[src/rtl/debounce_botoes_multicanal_if.sv]
// Button bundle between the board pins and the consumers of debounced events.
// Signals:
//   entrada_raw   raw button pins, asynchronous to the system clock
//   estado        debounced level per channel, 1 = pressed
//   borda_press   one-cycle pulse when a channel becomes pressed
//   borda_release one-cycle pulse when a channel becomes released
//   repeticao     one-cycle auto-repeat pulse while a channel is held
//   qualquer      registered OR of press and repeat pulses over all channels
// Modports:
//   master  drives the pins and consumes the debounced events
//   slave   the debouncer itself
interface debounce_botoes_multicanal_if #(
    parameter int N_BOTOES = 4
);
    logic [N_BOTOES-1:0] entrada_raw;
    logic [N_BOTOES-1:0] estado;
    logic [N_BOTOES-1:0] borda_press;
    logic [N_BOTOES-1:0] borda_release;
    logic [N_BOTOES-1:0] repeticao;
    logic                qualquer;

    modport master (
        output entrada_raw,
        input  estado,
        input  borda_press,
        input  borda_release,
        input  repeticao,
        input  qualquer
    );

    modport slave (
        input  entrada_raw,
        output estado,
        output borda_press,
        output borda_release,
        output repeticao,
        output qualquer
    );
endinterface

[src/rtl/debounce_botoes_multicanal.sv]
// Multi-channel push-button conditioner. Each channel is synchronised with two
// flip-flops, debounced with a disagreement counter, turned into press/release
// pulses and, optionally, auto-repeat pulses while the button stays held.
// Ports:
//   CLOCK  system clock, all state on the rising edge
//   RESET  asynchronous active-low reset
//   bus    slave side of debounce_botoes_multicanal_if (pins in, events out)
module debounce_botoes_multicanal #(
    parameter int N_BOTOES        = 4,
    parameter int ATIVO_BAIXO     = 1,
    parameter int DEBOUNCE_CICLOS = 16,
    parameter int REPEAT_ATRASO   = 0,
    parameter int REPEAT_PERIODO  = 8
) (
    input  logic                           CLOCK,
    input  logic                           RESET,
    debounce_botoes_multicanal_if.slave    bus
);

    // Counter widths; a parameter of 1 still gets a 1-bit counter.
    localparam int CW   = (DEBOUNCE_CICLOS > 1) ? $clog2(DEBOUNCE_CICLOS) : 1;
    localparam int RMAX = (REPEAT_ATRASO > REPEAT_PERIODO) ? REPEAT_ATRASO : REPEAT_PERIODO;
    localparam int RW   = (RMAX > 1) ? $clog2(RMAX) : 1;

    localparam logic [CW-1:0] CNT_MAX     = CW'(DEBOUNCE_CICLOS - 1);
    localparam logic [CW-1:0] CNT_UM      = CW'(1);
    localparam logic [RW-1:0] ATRASO_MAX  = RW'((REPEAT_ATRASO > 0) ? (REPEAT_ATRASO - 1) : 0);
    localparam logic [RW-1:0] PERIODO_MAX = RW'((REPEAT_PERIODO > 0) ? (REPEAT_PERIODO - 1) : 0);
    localparam logic [RW-1:0] RCNT_UM     = RW'(1);
    localparam logic          REP_EN      = (REPEAT_ATRASO > 0);

    typedef enum logic [1:0] {
        OCIOSO    = 2'd0,
        ATRASO    = 2'd1,
        PERIODICO = 2'd2
    } rep_estado_t;

    logic [N_BOTOES-1:0] pol_s;
    logic [N_BOTOES-1:0] sync1_r;
    logic [N_BOTOES-1:0] sync2_r;
    logic [N_BOTOES-1:0] estado_v_s;
    logic [N_BOTOES-1:0] press_v_s;
    logic [N_BOTOES-1:0] release_v_s;
    logic [N_BOTOES-1:0] rep_v_s;
    logic                qualquer_r;

    // Normalise polarity so that 1 always means pressed from here on.
    always_comb begin
        if (ATIVO_BAIXO != 0) begin
            pol_s = ~bus.entrada_raw;
        end else begin
            pol_s = bus.entrada_raw;
        end
    end

    // Two-stage synchroniser; only sync2_r is used by the channel logic.
    always_ff @(posedge CLOCK or negedge RESET) begin
        if (!RESET) begin
            sync1_r <= '0;
            sync2_r <= '0;
        end else begin
            sync1_r <= pol_s;
            sync2_r <= sync1_r;
        end
    end

    for (genvar g = 0; g < N_BOTOES; g++) begin : g_canal
        logic [CW-1:0] cnt_r;
        logic [CW-1:0] cnt_nxt_s;
        logic          aceita_s;
        logic          press_acc_s;
        logic          rel_acc_s;
        logic          estado_r;
        logic          press_r;
        logic          release_r;
        logic          rep_r;
        rep_estado_t   rstate_r;
        rep_estado_t   rstate_nxt_s;
        logic [RW-1:0] rcnt_r;
        logic [RW-1:0] rcnt_nxt_s;
        logic          rep_pulse_s;

        // Disagreement counter: a new level is accepted only after it has been
        // seen on DEBOUNCE_CICLOS consecutive edges; any agreement restarts it.
        always_comb begin
            aceita_s  = 1'b0;
            cnt_nxt_s = cnt_r;
            if (sync2_r[g] == estado_r) begin
                cnt_nxt_s = '0;
            end else if (cnt_r == CNT_MAX) begin
                aceita_s  = 1'b1;
                cnt_nxt_s = '0;
            end else begin
                cnt_nxt_s = cnt_r + CNT_UM;
            end
        end

        assign press_acc_s = aceita_s & sync2_r[g];
        assign rel_acc_s   = aceita_s & ~sync2_r[g];

        // Debounced level, counter and the edge pulses, all updated on the accepting edge.
        always_ff @(posedge CLOCK or negedge RESET) begin
            if (!RESET) begin
                cnt_r     <= '0;
                estado_r  <= 1'b0;
                press_r   <= 1'b0;
                release_r <= 1'b0;
            end else begin
                cnt_r     <= cnt_nxt_s;
                estado_r  <= aceita_s ? sync2_r[g] : estado_r;
                press_r   <= press_acc_s;
                release_r <= rel_acc_s;
            end
        end

        // Auto-repeat state and hold counter register.
        always_ff @(posedge CLOCK or negedge RESET) begin
            if (!RESET) begin
                rstate_r <= OCIOSO;
                rcnt_r   <= '0;
                rep_r    <= 1'b0;
            end else begin
                rstate_r <= rstate_nxt_s;
                rcnt_r   <= rcnt_nxt_s;
                rep_r    <= rep_pulse_s;
            end
        end

        // Auto-repeat next state; an accepted release always wins.
        always_comb begin
            rstate_nxt_s = rstate_r;
            case (rstate_r)
                OCIOSO: begin
                    if (press_acc_s && REP_EN) begin
                        rstate_nxt_s = ATRASO;
                    end else begin
                        rstate_nxt_s = OCIOSO;
                    end
                end
                ATRASO: begin
                    if (rel_acc_s) begin
                        rstate_nxt_s = OCIOSO;
                    end else if (rcnt_r == ATRASO_MAX) begin
                        rstate_nxt_s = PERIODICO;
                    end else begin
                        rstate_nxt_s = ATRASO;
                    end
                end
                PERIODICO: begin
                    if (rel_acc_s) begin
                        rstate_nxt_s = OCIOSO;
                    end else begin
                        rstate_nxt_s = PERIODICO;
                    end
                end
                default: begin
                    rstate_nxt_s = OCIOSO;
                end
            endcase
        end

        // Auto-repeat outputs: hold counter update and the repeat pulse request.
        // The counter clears on every pulse so it never wraps.
        always_comb begin
            rep_pulse_s = 1'b0;
            rcnt_nxt_s  = '0;
            case (rstate_r)
                OCIOSO: begin
                    rcnt_nxt_s = '0;
                end
                ATRASO: begin
                    if (rel_acc_s) begin
                        rcnt_nxt_s = '0;
                    end else if (rcnt_r == ATRASO_MAX) begin
                        rep_pulse_s = 1'b1;
                        rcnt_nxt_s  = '0;
                    end else begin
                        rcnt_nxt_s = rcnt_r + RCNT_UM;
                    end
                end
                PERIODICO: begin
                    if (rel_acc_s) begin
                        rcnt_nxt_s = '0;
                    end else if (rcnt_r == PERIODO_MAX) begin
                        rep_pulse_s = 1'b1;
                        rcnt_nxt_s  = '0;
                    end else begin
                        rcnt_nxt_s = rcnt_r + RCNT_UM;
                    end
                end
                default: begin
                    rep_pulse_s = 1'b0;
                    rcnt_nxt_s  = '0;
                end
            endcase
        end

        assign estado_v_s[g]  = estado_r;
        assign press_v_s[g]   = press_r;
        assign release_v_s[g] = release_r;
        assign rep_v_s[g]     = rep_r;
    end

    // Summary pulse, one cycle behind the press/repeat pulses it covers.
    always_ff @(posedge CLOCK or negedge RESET) begin
        if (!RESET) begin
            qualquer_r <= 1'b0;
        end else begin
            qualquer_r <= |(press_v_s | rep_v_s);
        end
    end

    assign bus.estado        = estado_v_s;
    assign bus.borda_press   = press_v_s;
    assign bus.borda_release = release_v_s;
    assign bus.repeticao     = rep_v_s;
    assign bus.qualquer      = qualquer_r;

endmodule
[src/flat_wrapper.sv]
// flat-port wrapper written by rule: the top's interface ports become plain ports
module debounce_botoes_multicanal_flat 
#(
    parameter int N_BOTOES        = 4,
    parameter int ATIVO_BAIXO     = 1,
    parameter int DEBOUNCE_CICLOS = 16,
    parameter int REPEAT_ATRASO   = 0,
    parameter int REPEAT_PERIODO  = 8
)
  (CLOCK, RESET, bus_entrada_raw, bus_estado, bus_borda_press, bus_borda_release, bus_repeticao, bus_qualquer);
  debounce_botoes_multicanal_if #(.N_BOTOES(N_BOTOES)) bus_i ();
  input  logic CLOCK;
  input  logic RESET;
  input wire logic [$bits(bus_i.entrada_raw)-1:0] bus_entrada_raw;
  output wire logic [$bits(bus_i.estado)-1:0] bus_estado;
  output wire logic [$bits(bus_i.borda_press)-1:0] bus_borda_press;
  output wire logic [$bits(bus_i.borda_release)-1:0] bus_borda_release;
  output wire logic [$bits(bus_i.repeticao)-1:0] bus_repeticao;
  output wire logic [$bits(bus_i.qualquer)-1:0] bus_qualquer;
  assign bus_i.entrada_raw = bus_entrada_raw;
  assign bus_estado = bus_i.estado;
  assign bus_borda_press = bus_i.borda_press;
  assign bus_borda_release = bus_i.borda_release;
  assign bus_repeticao = bus_i.repeticao;
  assign bus_qualquer = bus_i.qualquer;
  debounce_botoes_multicanal #(.N_BOTOES(N_BOTOES), .ATIVO_BAIXO(ATIVO_BAIXO), .DEBOUNCE_CICLOS(DEBOUNCE_CICLOS), .REPEAT_ATRASO(REPEAT_ATRASO), .REPEAT_PERIODO(REPEAT_PERIODO)) u_core (.CLOCK(CLOCK), .RESET(RESET), .bus(bus_i));
endmodule
[config.mk]
export PLATFORM = ihp-sg13g2
export DESIGN_NAME = debounce_botoes_multicanal_flat
export DESIGN_NICKNAME = d
export VERILOG_FILES = /design/src/rtl/debounce_botoes_multicanal_if.sv /design/src/rtl/debounce_botoes_multicanal.sv /design/src/flat_wrapper.sv
export SDC_FILE = /design/constraint.sdc
export NUM_CORES = 1
export LEC_CHECK = 0
export BUFFER_PORTS_ARGS = -buffer_cell sg13g2_buf_4
export CAP_MARGIN = 25
export CORE_UTILIZATION = 55
export CTS_BUF_LIST = sg13g2_buf_4 sg13g2_buf_8
export DETAILED_ROUTE_END_ITERATION = 8
export PLACE_DENSITY = 0.76
export SLEW_MARGIN = 25
export SYNTH_ARGS = -nofsm -noshare
export SYNTH_HDL_FRONTEND = slang
export SYNTH_SLANG_ARGS = --single-unit
export TNS_END_PERCENT = 50
[constraint.sdc]
create_clock -name CLOCK -period 2.3 [get_ports CLOCK]
set_clock_uncertainty 0.1 [all_clocks]
set_input_delay 0.115 -clock CLOCK [delete_from_list [all_inputs] [get_ports CLOCK]]
set_output_delay 0.115 -clock CLOCK [all_outputs]
set_load 0.02 [all_outputs]
# After elaboration in Yosys (flattened, before gate mapping)
# Index checks and enable logic that the tools add are counted.
dict set report word_totals {
  ff_bits 61
  input_bits 6
  output_inout_bits 17
  elab_cells 150
}
dict set report op_classes {
  addsub 8
  eq_ne 20
  mux 72
  bitwise_logic 14
  n_reduce_logical 5
}
# operator n
set op_table {}
lappend op_table {{$mux 3} 16}
lappend op_table {{$mux 4} 8}
lappend op_table {{$mux 1} 24}
lappend op_table {{$mux 2} 12}
lappend op_table {{$pmux 3 s2} 4}
lappend op_table {{$add 4x1->4 const B} 4}
lappend op_table {{$eq 4x4->1 const B} 4}
lappend op_table {{$pmux 2 s2} 4}
lappend op_table {{$add 3x1->3 const B} 4}
lappend op_table {{$eq 3x3->1 const B} 4}
lappend op_table {{$logic_not 3->1} 4}
lappend op_table {{$and 1x1->1} 8}
lappend op_table {{$eq 2x1->1 const B} 4}
lappend op_table {{$eq 2x2->1 const B} 4}
lappend op_table {{$pmux 1 s2} 4}
lappend op_table {{$eq 1x1->1} 4}
lappend op_table {{$not 1->1} 4}
lappend op_table {{$not 4->4} 1}
lappend op_table {{$or 4x4->4} 1}
lappend op_table {{$reduce_or 4->1} 1}

# Logic depth before layout (Yosys ltp)
# Gate-level depths: netlist of run 1.
dict set report logic_depth {
  word_depth 6
  depth_mapped 3
  mapped_depth_nobuf 3
}

# Least setup slack after synthesis of run 1
# No wires, ideal clock.
dict set report synth_path {
  path_type {register -> register}
  start {register u_core.g_canal[2].cnt_r[0]}
  end {register u_core.g_canal[2].rcnt_r[1]}
  setup_ps 123
  t_arrival_ps 645
  required_time_ps 2077
  setup_slack_ps 1432
  stages_incl_launch_ff 4
  n_path_buf 0
  period_less_slack_ps 868
  cell_sequence {dfrbpq_1 > nand4_1 > o21ai_1 > nor2_1}
}
dict set report synth_via {
  elab_chain_len 6
  word_cells_on_any_way 7
  cone_classes {1 x eq/ne; 5 x mux; 1 x bitwise}
}
# item line_no
set synth_lines {}
lappend synth_lines {{from (decl)} debounce_botoes_multicanal.sv:68} ;# logic [CW-1:0] cnt_r;
lappend synth_lines {{from (signal assigned)} debounce_botoes_multicanal.sv:109} ;# cnt_r <= cnt_nxt_s;
lappend synth_lines {{$eq 4x4->1 *} debounce_botoes_multicanal.sv:90} ;# end else if (cnt_r == CNT_MAX) begin
lappend synth_lines {{$mux 1 *} debounce_botoes_multicanal.sv:90}
lappend synth_lines {{$mux 1 *} debounce_botoes_multicanal.sv:88} ;# if (sync2_r[g] == estado_r) begin
lappend synth_lines {{$and 1x1->1 *} debounce_botoes_multicanal.sv:99} ;# assign rel_acc_s = aceita_s & ~sync2_r[g];
lappend synth_lines {{$mux 3, on equally long branches} {debounce_botoes_multicanal.sv:182, debounce_botoes_multicanal.sv:172}}
lappend synth_lines {{$pmux 3 s2 *} debounce_botoes_multicanal.sv:167} ;# case (rstate_r)
lappend synth_lines {{net u_core.g_canal[2].rcnt_nxt_s[1]} debounce_botoes_multicanal.sv:80} ;# logic [RW-1:0] rcnt_nxt_s;
lappend synth_lines {{to (signal assigned)} debounce_botoes_multicanal.sv:124} ;# rcnt_r <= rcnt_nxt_s;
lappend synth_lines {{to (decl)} debounce_botoes_multicanal.sv:79} ;# logic [RW-1:0] rcnt_r;
# The timed path passes the listed nets; every way through them passes the cells marked *.
# A chain may end at the register's enable or synchronous reset.

==> out/summary.txt, run 1 <==
Status: finished, violations left
Failing checks: fanout limit
Worst Setup End Kind: async pin
Initial Utilization: 57.9%
Max-slew headroom: 88.7%
DRT Pass-1 Iters: 4
Die area: 0.0159 mm²
Finish-stage setup viols: 0
Initial antenna violation count: 0
Worst Hold Class: register to register
Max FO, Critical Path: 8
Mapped Area: 0.00457 mm²
Worst-path clk slew: 0.03 ns
Antenna viol nets, final: 0
Crit Path Class: input pin to async pin
Worst endpoint data arrival time: 1.17 ns
Library cells used by synthesis: 17
First-pass GRT wire length: 8890 µm
Syn. warnings: 1
Per-cell routed wire length: 20.0 µm
Yosys top cell by area: dfrbpq_1
Num CTS Buffers: 17
Layout Nets: 277
Crit-path slowest cell: dlygate4sd3_1
Max_cap viols: 0
Clock buffer depth: 2
Fin crit period: 1.12 ns
Hold_sp: u_core.sync1_r[1]$_DFF_PN0_
FF+latch count, synth: 61
H-tree depth: 4
WL Metal4: 9 µm
Pwr/cell area: 435 mW/mm²
Post-cts sizing count: 0
RSZ-0062 raised after global routing: no
Max incr delay on CP: 0.35 ns
Die span in x: 126 µm
Commonest cells post-synth: dfrbpq_1 (61), nor2_1 (32), nand2_1 (17), buf_1 (16), xor2_1 (16)
CTS tree: done
Period utilization: 48.7%
Routed wl Metal3: 2470 µm
Largest net degree at the start of global routing: 17
Sum of negative setup slack: 0 ns
Area Growth Syn to Fin: 16.6%
Num rows: 23
Slew Viols, Final: 0
CP startpoint kind: input pin
Crit-path leading delay family: buffers and inverters
Synth top area share: 65.4%
WP buf/inv: 5
CORE AREA: 0.00789 mm²
Syn_nets: 238
Peak VDD IR: 5.55 mV
Max-fanout violation count: 1
DRT iter0 DRCs: 51
CP Cell Sequence: dlygate4sd3_1 -> buf_4 -> buf_1 -> buf_1 -> buf_1
Most used cell, CP: buf_1
Top Ports: 23
Detailed placer's ending HPWL: 3940 µm
Total number of vias: 1528
Avg Vias per Cell: 5.62
Max Freq: 893 MHz
Layout cell share with drive strength beyond 1: 15.8%
Clock Latency Late Sink: 0.33 ns
Gp weighted congestion: 0.472
N_taps: 0
CTS Sinks: 61
Synth Flop Type: dfrbpq_1
Required @ worst endpoint: 2.35 ns
Worst reg2reg startpoint: u_core.g_canal[3].cnt_r[0]$_DFF_PN0_
DRC: 0
Synth Area per Inst: 19.7 µm²
Ant diodes: 0
Post-CTS setup buffers: 0
Drt total wl: 5430 µm
Setup crit start: RESET
# fillers: 366
Seq/Total Area, Yosys: 65.4%
Final instance area: 0.00533 mm²
Leakage: 0.196 µW
Placed Instance Area: 0.00484 mm²
WL Metal2: 2950 µm
Root Buffer: buf_4
Remaining global-route overflow: 0
Main area contributors after synthesis: dfrbpq_1 (65%), nor2_1 (5.1%), xor2_1 (5.1%)
Vias in the first global route: 1585
Total GRT Usage: 5.28%
Count leader, synth: dfrbpq_1
Mapped Cells: 232
Port bufs: 22
CTS Hold Bufs: 5
Chip Height: 126 µm
Fin. Hold Viols: 0
Worst-Margin Slew: 0.283 ns
state kept, by name, indices dropped and copies added (netlist names):
signal,flops
u_core.g_canal.release_r,4
u_core.g_canal.estado_r,4
u_core.g_canal.rstate_r,8
u_core.g_canal.rep_r,4
u_core.sync1_r,4
u_core.g_canal.rcnt_r,12
u_core.bus.qualquer,1
u_core.g_canal.cnt_r,16
u_core.sync2_r,4
u_core.g_canal.press_r,4
worst paths after layout:
path,endpoint,slack (ns),depth (start not counted)
setup / recovery,u_core.sync2_r[0]$_DFF_PN0_,1.18,5
setup reg to reg,u_core.g_canal[3].rcnt_r[1]$_DFF_PN0_,1.29,3
min in group asynchronous,u_core.g_canal[3].rcnt_r[0]$_DFF_PN0_,0.26,2
hold / removal,u_core.sync2_r[1]$_DFF_PN0_,0.09,0
hold reg to reg,u_core.sync2_r[1]$_DFF_PN0_,0.09,0
max in group CLOCK,u_core.g_canal[3].rcnt_r[1]$_DFF_PN0_,1.29,3
cell families (layout without fill, tap and decap cells):
kind of cell	count (synthesis)	in the layout	synth area share, %
AND/OR/NAND/NOR	99	99	18.3
flip-flops	61	61	65.4
buffers and inverters	24	64	3.49
AO/OA/AOI/OAI	20	20	3.97
XOR/XNOR	28	28	8.89
area by class of cell:
class | count | area (µm²) | share of cell area, %
Clock buffer | 17 | 392 | 7.35
Multi-Input combinational cell | 147 | 1420 | 26.7
Timing Repair Buffer | 36 | 466 | 8.75
Clock inverter | 3 | 16.3 | 0.306
Inverter | 8 | 43.5 | 0.817
Sequential cell | 61 | 2990 | 56.1
power by group:
part	internal [µW]	total, µW	switching [µW]
Sequential	1460	1470	13.7
Clock	526	804	278
Combinational	22.4	45.4	23.0
Total	2010	2320	315
metal layers:
layer / global-route usage, % / vias up / part of all wire (%)
Metal5: 0 / - / 0
Metal4: 0 / 0 / 0.17
Metal3: 8.63 / 6 / 46
Metal2: 13.0 / 648 / 54
Metal1: - / 874 / -
cells in the final DEF (no fill, tap or decap):
cell           instances
buf_8                 16
nand3_1                4
xnor2_1               12
o21ai_1                8
dfrbpq_1              61
dlygate4sd3_1          5
a21oi_1               12
xor2_1                16
buf_4                 23
nor3_1                12
nor2_1                32
nand2b_1               8
nor2b_1                8
nor4_1                 2
inv_1                 11
nor2_2                 4
nand4_1                8
nand2_1               17
buf_1                  9
or2_1                  4
metrics by stage:
stage | worst slack [ns] | hold WS (ns) | utilization (%) | cells | total power (µW)
5_1_grt | 1.11 | 0.0984 | 67.6 | 272 | 2390
4_1_cts | 1.17 | 0.0926 | 67.6 | 272 | 2340
6_report | 1.18 | 0.0924 | 67.6 | 272 | 2320
3_5_place_dp | 1.20 | 0.0842 | 61.4 | 247 | 1520
2_1_floorplan | 1.43 | 0.0658 | - | 232 | 1500
3_3_place_gp | 1.22 | 0.0843 | 61.4 | 247 | 1520
(Power assumes the default switching activity.)
==> inputs of run 2 (changes only) <==
- clock period: 2.3 -> 1.09 ns (I/O delays scaled with it)
==> run 2 against run 1 <==
  * The flow still finishes with violations (fanout limit)
  * Hold slack better by 0.0043 ns
  * Die area stayed put
  * Critical path type is now register to register
  * Sequential share of layout area is 0.49 points lower
  * Routed wire length is 7.0% higher
  * Clock power is 110% higher
  * Via count is 2.9% higher
==> out/summary.txt, run 2 (synthesized netlist as in run 1, its figures left out) <==
Leading cell type in the layout, fill and taps excluded: dfrbpq_1
WL Metal2: 3250 µm (+10%)
Num rows: 23 (unchanged)
Grt Metal3 use: 8.87% (+0.25 points)
Worst endpoint data arrival time: 1.06 ns (-0.11 ns)
Worst-path clk slew: 0.03 ns (about the same)
GRT busiest layer: Metal2
Worst Setup End Kind: register
DRC: 0 (unchanged)
Initial antenna violation count: 0 (unchanged)
Detailed placer's ending HPWL: 4350 µm (+10%)
Port bufs: 22 (unchanged)
Finish-stage setup viols: 0 (unchanged)
Failing checks: fanout limit
CP Cell Sequence: nand4_1 -> o21ai_1 -> nor2_1
Max-slew headroom: 89.1% (+0.33 points)
Required @ worst endpoint: 1.20 ns (-1.15 ns)
Layout Nets: 282 (+1.8%)
DRT iter0 DRCs: 32 (-37%)
WL Metal4: 101 µm (+1000%)
Antenna viol nets, final: 0 (unchanged)
Max Freq: 1050 MHz
CORE AREA: 0.00789 mm² (unchanged)
Max incr delay on CP: 0.26 ns (-0.09 ns)
Root Buffer: buf_4
Die span in x: 126 µm (unchanged)
Clock buffer depth: 2 (unchanged)
CTS Sinks: 61 (unchanged)
Initial Utilization: 57.9% (unchanged)
Crit-path slowest cell: nand4_1
Total number of vias: 1573 (+2.9%)
First-pass GRT wire length: 9600 µm (+7.9%)
Period utilization: 87.8%
Hold_ws: 0.0967 ns (+0.00434 ns)
Total GRT Usage: 5.72% (+0.45 points)
Most frequent cells in the layout: dfrbpq_1 (61), nor2_1 (32), buf_4 (24)
N_taps: 0 (unchanged)
Crit-path leading delay family: simple AND/OR/NAND/NOR gates
Metal4 Use GR: 0% (unchanged)
Clock Latency Late Sink: 0.33 ns (about the same)
Hold Path Depth: 0 (unchanged)
Ant diodes: 0 (unchanged)
Chip Height: 126 µm (unchanged)
WP buf/inv: 0 (-5)
Max FO, Critical Path: 5 (-3)
Fin crit period: 0.957 ns
Avg Vias per Cell: 5.68 (+1.1%)
Crit Path Class: register to register
Worst-Margin Slew: 0.274 ns (-0.00829 ns)
Die area: 0.0159 mm² (unchanged)
Max_cap viols: 0 (unchanged)
RSZ-0062 raised after global routing: no
Remaining global-route overflow: 0 (unchanged)
Area occupied by registers: 0.00299 mm² (unchanged)
Gp weighted congestion: 0.475 (+0.57%)
Worst Hold Class: register to register
Sum of negative setup slack: 0 ns (unchanged)
Reg2Reg Depth: 3 (unchanged)
CTS tree: done
Slew Viols, Final: 0 (unchanged)
Max-fanout violation count: 1 (unchanged)
GR Layer Usage Metal2: 14.7% (+1.7 points)
Drt total wl: 5810 µm (+7.0%)
Final instance area: 0.00538 mm² (+0.89%)
Max FFs per register: 16 (unchanged)
Largest regs: u_core.g_canal.cnt_r x16, u_core.g_canal.rcnt_r x12, u_core.g_canal.rstate_r x8
# fillers: 348 (-4.9%)
Pwr/cell area: 911 mW/mm² (+110%)
Per-cell routed wire length: 21.0 µm (+5.0%)
CP startpoint kind: register
Num CTS Buffers: 17 (unchanged)
WP depth: 3 (-2)
Layout cell share with drive strength beyond 1: 16.6% (+0.80 points)
Top Ports: 23 (unchanged)
Routed wl Metal3: 2460 µm (-0.44%)
Post-CTS setup buffers: 0 (unchanged)
Area Growth Syn to Fin: 17.6%
H-tree depth: 4 (unchanged)
Vias in the first global route: 1599 (+0.88%)
Reg with most FFs: u_core.g_canal.cnt_r
Largest net degree at the start of global routing: 17 (unchanged)
DRT Pass-1 Iters: 4 (unchanged)
Leakage: 0.196 µW (about the same)
Fin. Hold Viols: 0 (unchanged)
Status: finished, violations left
Peak VDD IR: 5.46 mV (-1.6%)
Placed Instance Area: 0.00489 mm² (+0.97%)
Area of the multi-input gates: 0.00142 mm² (unchanged)
Post-cts sizing count: 0 (unchanged)
## run 2: cell types whose count changed in the layout (fill, tap and decap cells not counted), sizes merged
cell | previous run | this run
buf | 48 | 53
## run 2: worst paths after layout
kind	startpoint	endpoint	slack [ns]
max in group asynchronous	RESET	u_core.g_canal[3].cnt_r[2]$_DFF_PN0_	0.32
worst max-delay path	u_core.g_canal[0].cnt_r[0]$_DFF_PN0_	u_core.g_canal[0].rcnt_r[1]$_DFF_PN0_	0.13
worst max register to register	u_core.g_canal[0].cnt_r[0]$_DFF_PN0_	u_core.g_canal[0].rcnt_r[1]$_DFF_PN0_	0.13
worst min-delay path	u_core.sync1_r[3]$_DFF_PN0_	u_core.sync2_r[3]$_DFF_PN0_	0.1
worst min register to register	u_core.sync1_r[3]$_DFF_PN0_	u_core.sync2_r[3]$_DFF_PN0_	0.1
min in group asynchronous	RESET	u_core.sync2_r[0]$_DFF_PN0_	0.21
## run 2: per-layer routing
metal / vias up / part of all wire, %
Metal1: 883 / -
Metal2: 675 / 56
Metal3: 15 / 42
Metal4: 0 / 1.7
Metal5: - / 0
## run 2: stage by stage
| step | util (%) | worst slack (ns) | power, µW | instances |
|---|---|---|---|---|
| 3_5_place_dp | 62.0 | 0.129 | 3220 | 252 |
| 3_3_place_gp | 62.0 | 0.184 | 3220 | 252 |
| 4_1_cts | 68.2 | 0.117 | 4940 | 277 |
| 6_report | 68.2 | 0.133 | 4900 | 277 |
| 5_1_grt | 68.2 | 0.00379 | 5050 | 277 |
| 2_1_floorplan | - | 0.222 | 3160 | 232 |
## run 2: power breakdown
group          total [µW]  switching [µW]  internal (µW)
sequential           3100            28.6           3070
clock                1690             581           1110
combinational         103            52.3           50.4
## run 2: final cells by class
class                   instances  area share [%]
flip-flops and latches         61            55.6
multi-input cells             147            26.5
repair buffers                 41            9.55
clock buffers                  17            7.29
inverters                       8           0.810
clock inverters                 3           0.304
## run 2: what timing repair did
item	CTS	global route
setup endpoints to repair	0	1
hold buffers	5	0
hold endpoints to repair	14	0
==> inputs of run 3 (changes only) <==
--- a/config.mk
+++ b/config.mk
@@ -13,3 +13,3 @@
 export PLACE_DENSITY = 0.76
-export SLEW_MARGIN = 25
+export SLEW_MARGIN = 20
 export SYNTH_ARGS = -nofsm -noshare
==> constraint.sdc (replaced) <==
create_clock -name CLOCK -period 1.09 [get_ports CLOCK]
set_clock_uncertainty 0.1 [all_clocks]
set_input_delay 0.109 -clock CLOCK [delete_from_list [all_inputs] [get_ports CLOCK]]
set_output_delay 0.109 -clock CLOCK [all_outputs]
set_load 0.02 [all_outputs]
==> run 3 against run 2 <==
  * Setup slack better by 0.012 ns
  * Critical endpoint unchanged
  * Power barely moved
  * First-iteration DRC count up 41%
  * Hold slack lost 0.0042 ns
  * Die area stayed put
  * Non-clock buffer count is 2 higher
  * The run still ends with fanout limit unresolved
  * Global-route usage is 0.15 points lower
  * Utilization rose by 0.16 points
  * Cell count rose by 0.72%
  * Fmax increased by 1.2%
  * Flip-flop and latch count unchanged
==> out/summary.txt, run 3 (synthesized netlist as in run 1, its figures left out) <==
Vias in the first global route: 1623 (+1.5%)
Crit-path leading delay family: simple AND/OR/NAND/NOR gates
Max FO, Critical Path: 5 (unchanged)
Fin crit period: 0.945 ns (-0.0117 ns)
Num CTS Buffers: 17 (unchanged)
Internal cell power: 4230 µW (about the same)
Failing checks: fanout limit
Layout cell share with drive strength beyond 1: 17.2% (+0.60 points)
Fin. Hold Viols: 0 (unchanged)
RSZ-0062 raised after global routing: no
Avg Vias per Cell: 5.57 (-1.9%)
Initial antenna violation count: 0 (unchanged)
Largest net degree at the start of global routing: 17 (unchanged)
Area Growth Syn to Fin: 17.9%
Max FFs per register: 16 (unchanged)
Root Buffer: buf_4
CP startpoint kind: register
Total GRT Usage: 5.57% (-0.15 points)
Gp weighted congestion: 0.473 (-0.38%)
First-pass GRT wire length: 9660 µm (+0.68%)
Sum of negative setup slack: 0 ns (unchanged)
Chip Height: 126 µm (unchanged)
Area occupied by registers: 0.00299 mm² (unchanged)
Die area: 0.0159 mm² (unchanged)
Crit Path Class: register to register
Finish-stage setup viols: 0 (unchanged)
Remaining global-route overflow: 0 (unchanged)
Post-cts sizing count: 0 (unchanged)
Sw frac: 13.5% (about the same)
Clock power frac: 34.5% (about the same)
Initial Utilization: 57.9% (unchanged)
Area of the multi-input gates: 0.00142 mm² (unchanged)
Status: finished, violations left
Flop pwr share: 63.4% (about the same)
N_taps: 0 (unchanged)
NetSw: 661 µW (about the same)
DRC: 0 (unchanged)
Layout Nets: 284 (+0.71%)
Required @ worst endpoint: 1.19 ns (about the same)
CP Cell Sequence: nand4_1 -> o21ai_1 -> nor2_1
Port bufs: 22 (unchanged)
Largest regs: u_core.g_canal.cnt_r x16, u_core.g_canal.rcnt_r x12, u_core.g_canal.rstate_r x8
Worst Hold Class: register to register
Max incr delay on CP: 0.26 ns (about the same)
DRT Pass-1 Iters: 4 (unchanged)
Post-CTS setup buffers: 0 (unchanged)
Antenna viol nets, final: 0 (unchanged)
Max_cap viols: 0 (unchanged)
Leading cell type in the layout, fill and taps excluded: dfrbpq_1
Per-cell routed wire length: 20.5 µm (-2.4%)
CTS tree: done
Total number of vias: 1555 (-1.1%)
DRT iter0 DRCs: 45 (+41%)
Combinational power share: 2.1% (about the same)
# fillers: 362 (+4.0%)
Worst-path clk slew: 0.03 ns (about the same)
Reg with most FFs: u_core.g_canal.cnt_r
Leakage: 0.193 µW (-1.7%)
Drt total wl: 5710 µm (-1.7%)
CTS Hold Bufs: 5 (unchanged)
Crit-path slowest cell: nand4_1
Die span in x: 126 µm (unchanged)
Detailed placer's ending HPWL: 4290 µm (-1.5%)
Clock buffer depth: 2 (unchanged)
Ant diodes: 0 (unchanged)
Worst endpoint data arrival time: 1.05 ns (about the same)
CORE AREA: 0.00789 mm² (unchanged)
Num rows: 23 (unchanged)
Worst Setup End Kind: register
CTS Sinks: 61 (unchanged)
H-tree depth: 4 (unchanged)
Peak VDD IR: 5.19 mV (-5.0%)
Slew Viols, Final: 0 (unchanged)
Period utilization: 86.7% (-1.1 points)
Max-slew headroom: 90.0% (+0.91 points)
Top Ports: 23 (unchanged)
WP buf/inv: 0 (unchanged)
Most frequent cells in the layout: dfrbpq_1 (61), nor2_1 (32), buf_4 (23)
Final Util: 68.3% (+0.16 points)
Max-fanout violation count: 1 (unchanged)
Worst-Margin Slew: 0.251 ns (-0.0228 ns)
Pwr/cell area: 908 mW/mm² (-0.24%)
Clock Latency Late Sink: 0.32 ns (about the same)
Max Freq: 1060 MHz (+1.2%)
run 3: changes by cell type in the layout (fill, tap and decap cells not counted):
cell   previous run  this run
buf_2             2         5
buf_4            24        23
run 3: power by group through the flow:
stage                     Combinational (µW)  Clock [µW]  Sequential, µW
final                                    103        1690            3100
after global routing                     116        1830            3100
after CTS                                104        1730            3100
after detailed placement                93.2           0            3130
after global placement                  91.6           0            3130
after floorplan                         37.9           0            3120
run 3: cell type report:
class	instances	area share (%)
flip-flops and latches	61	55.5
inverters	8	0.808
clock inverters	3	0.303
repair buffers	43	9.76
multi-input cells	147	26.4
clock buffers	17	7.27
run 3: worst reg2reg max path: cells and delay by family, from the launching register on:
kind	cells	stage delay, ns
compound gates	1	0.18
flops	1	0.23
simple gates	2	0.32
run 3: path summary, 6_finish.rpt:
path | cells past startpoint | endpoint | startpoint | slack, ns
min reg2reg | 0 | u_core.sync2_r[1]$_DFF_PN0_ | u_core.sync1_r[1]$_DFF_PN0_ | 0.09
max | 3 | u_core.g_canal[0].rcnt_r[1]$_DFF_PN0_ | u_core.g_canal[0].cnt_r[0]$_DFF_PN0_ | 0.15
max reg2reg | 3 | u_core.g_canal[0].rcnt_r[1]$_DFF_PN0_ | u_core.g_canal[0].cnt_r[0]$_DFF_PN0_ | 0.15
min | 0 | u_core.sync2_r[1]$_DFF_PN0_ | u_core.sync1_r[1]$_DFF_PN0_ | 0.09
min in group asynchronous | 2 | u_core.sync1_r[3]$_DFF_PN0_ | RESET | 0.24
max in group asynchronous | 4 | u_core.g_canal[0].press_r$_DFF_PN0_ | RESET | 0.28
run 3: metal layers:
metal	global-route usage [%]	wire length, µm
Metal2	14.2	3280
Metal3	8.69	2420
Metal4	0	10
Metal5	0	0
run 3: metrics by stage:
stage               cells  hold slack [ns]  worst slack [ns]  power [µW]  instance area, µm²
global route          279           0.0964            0.0212        5050                5390
global placement      254           0.0845             0.181        3220                4900
detailed placement    254           0.0842             0.150        3220                4900
CTS                   279           0.0953             0.138        4940                5390
floorplan             232           0.0598             0.222        3160                4570
finish                279           0.0926             0.145        4900                5390
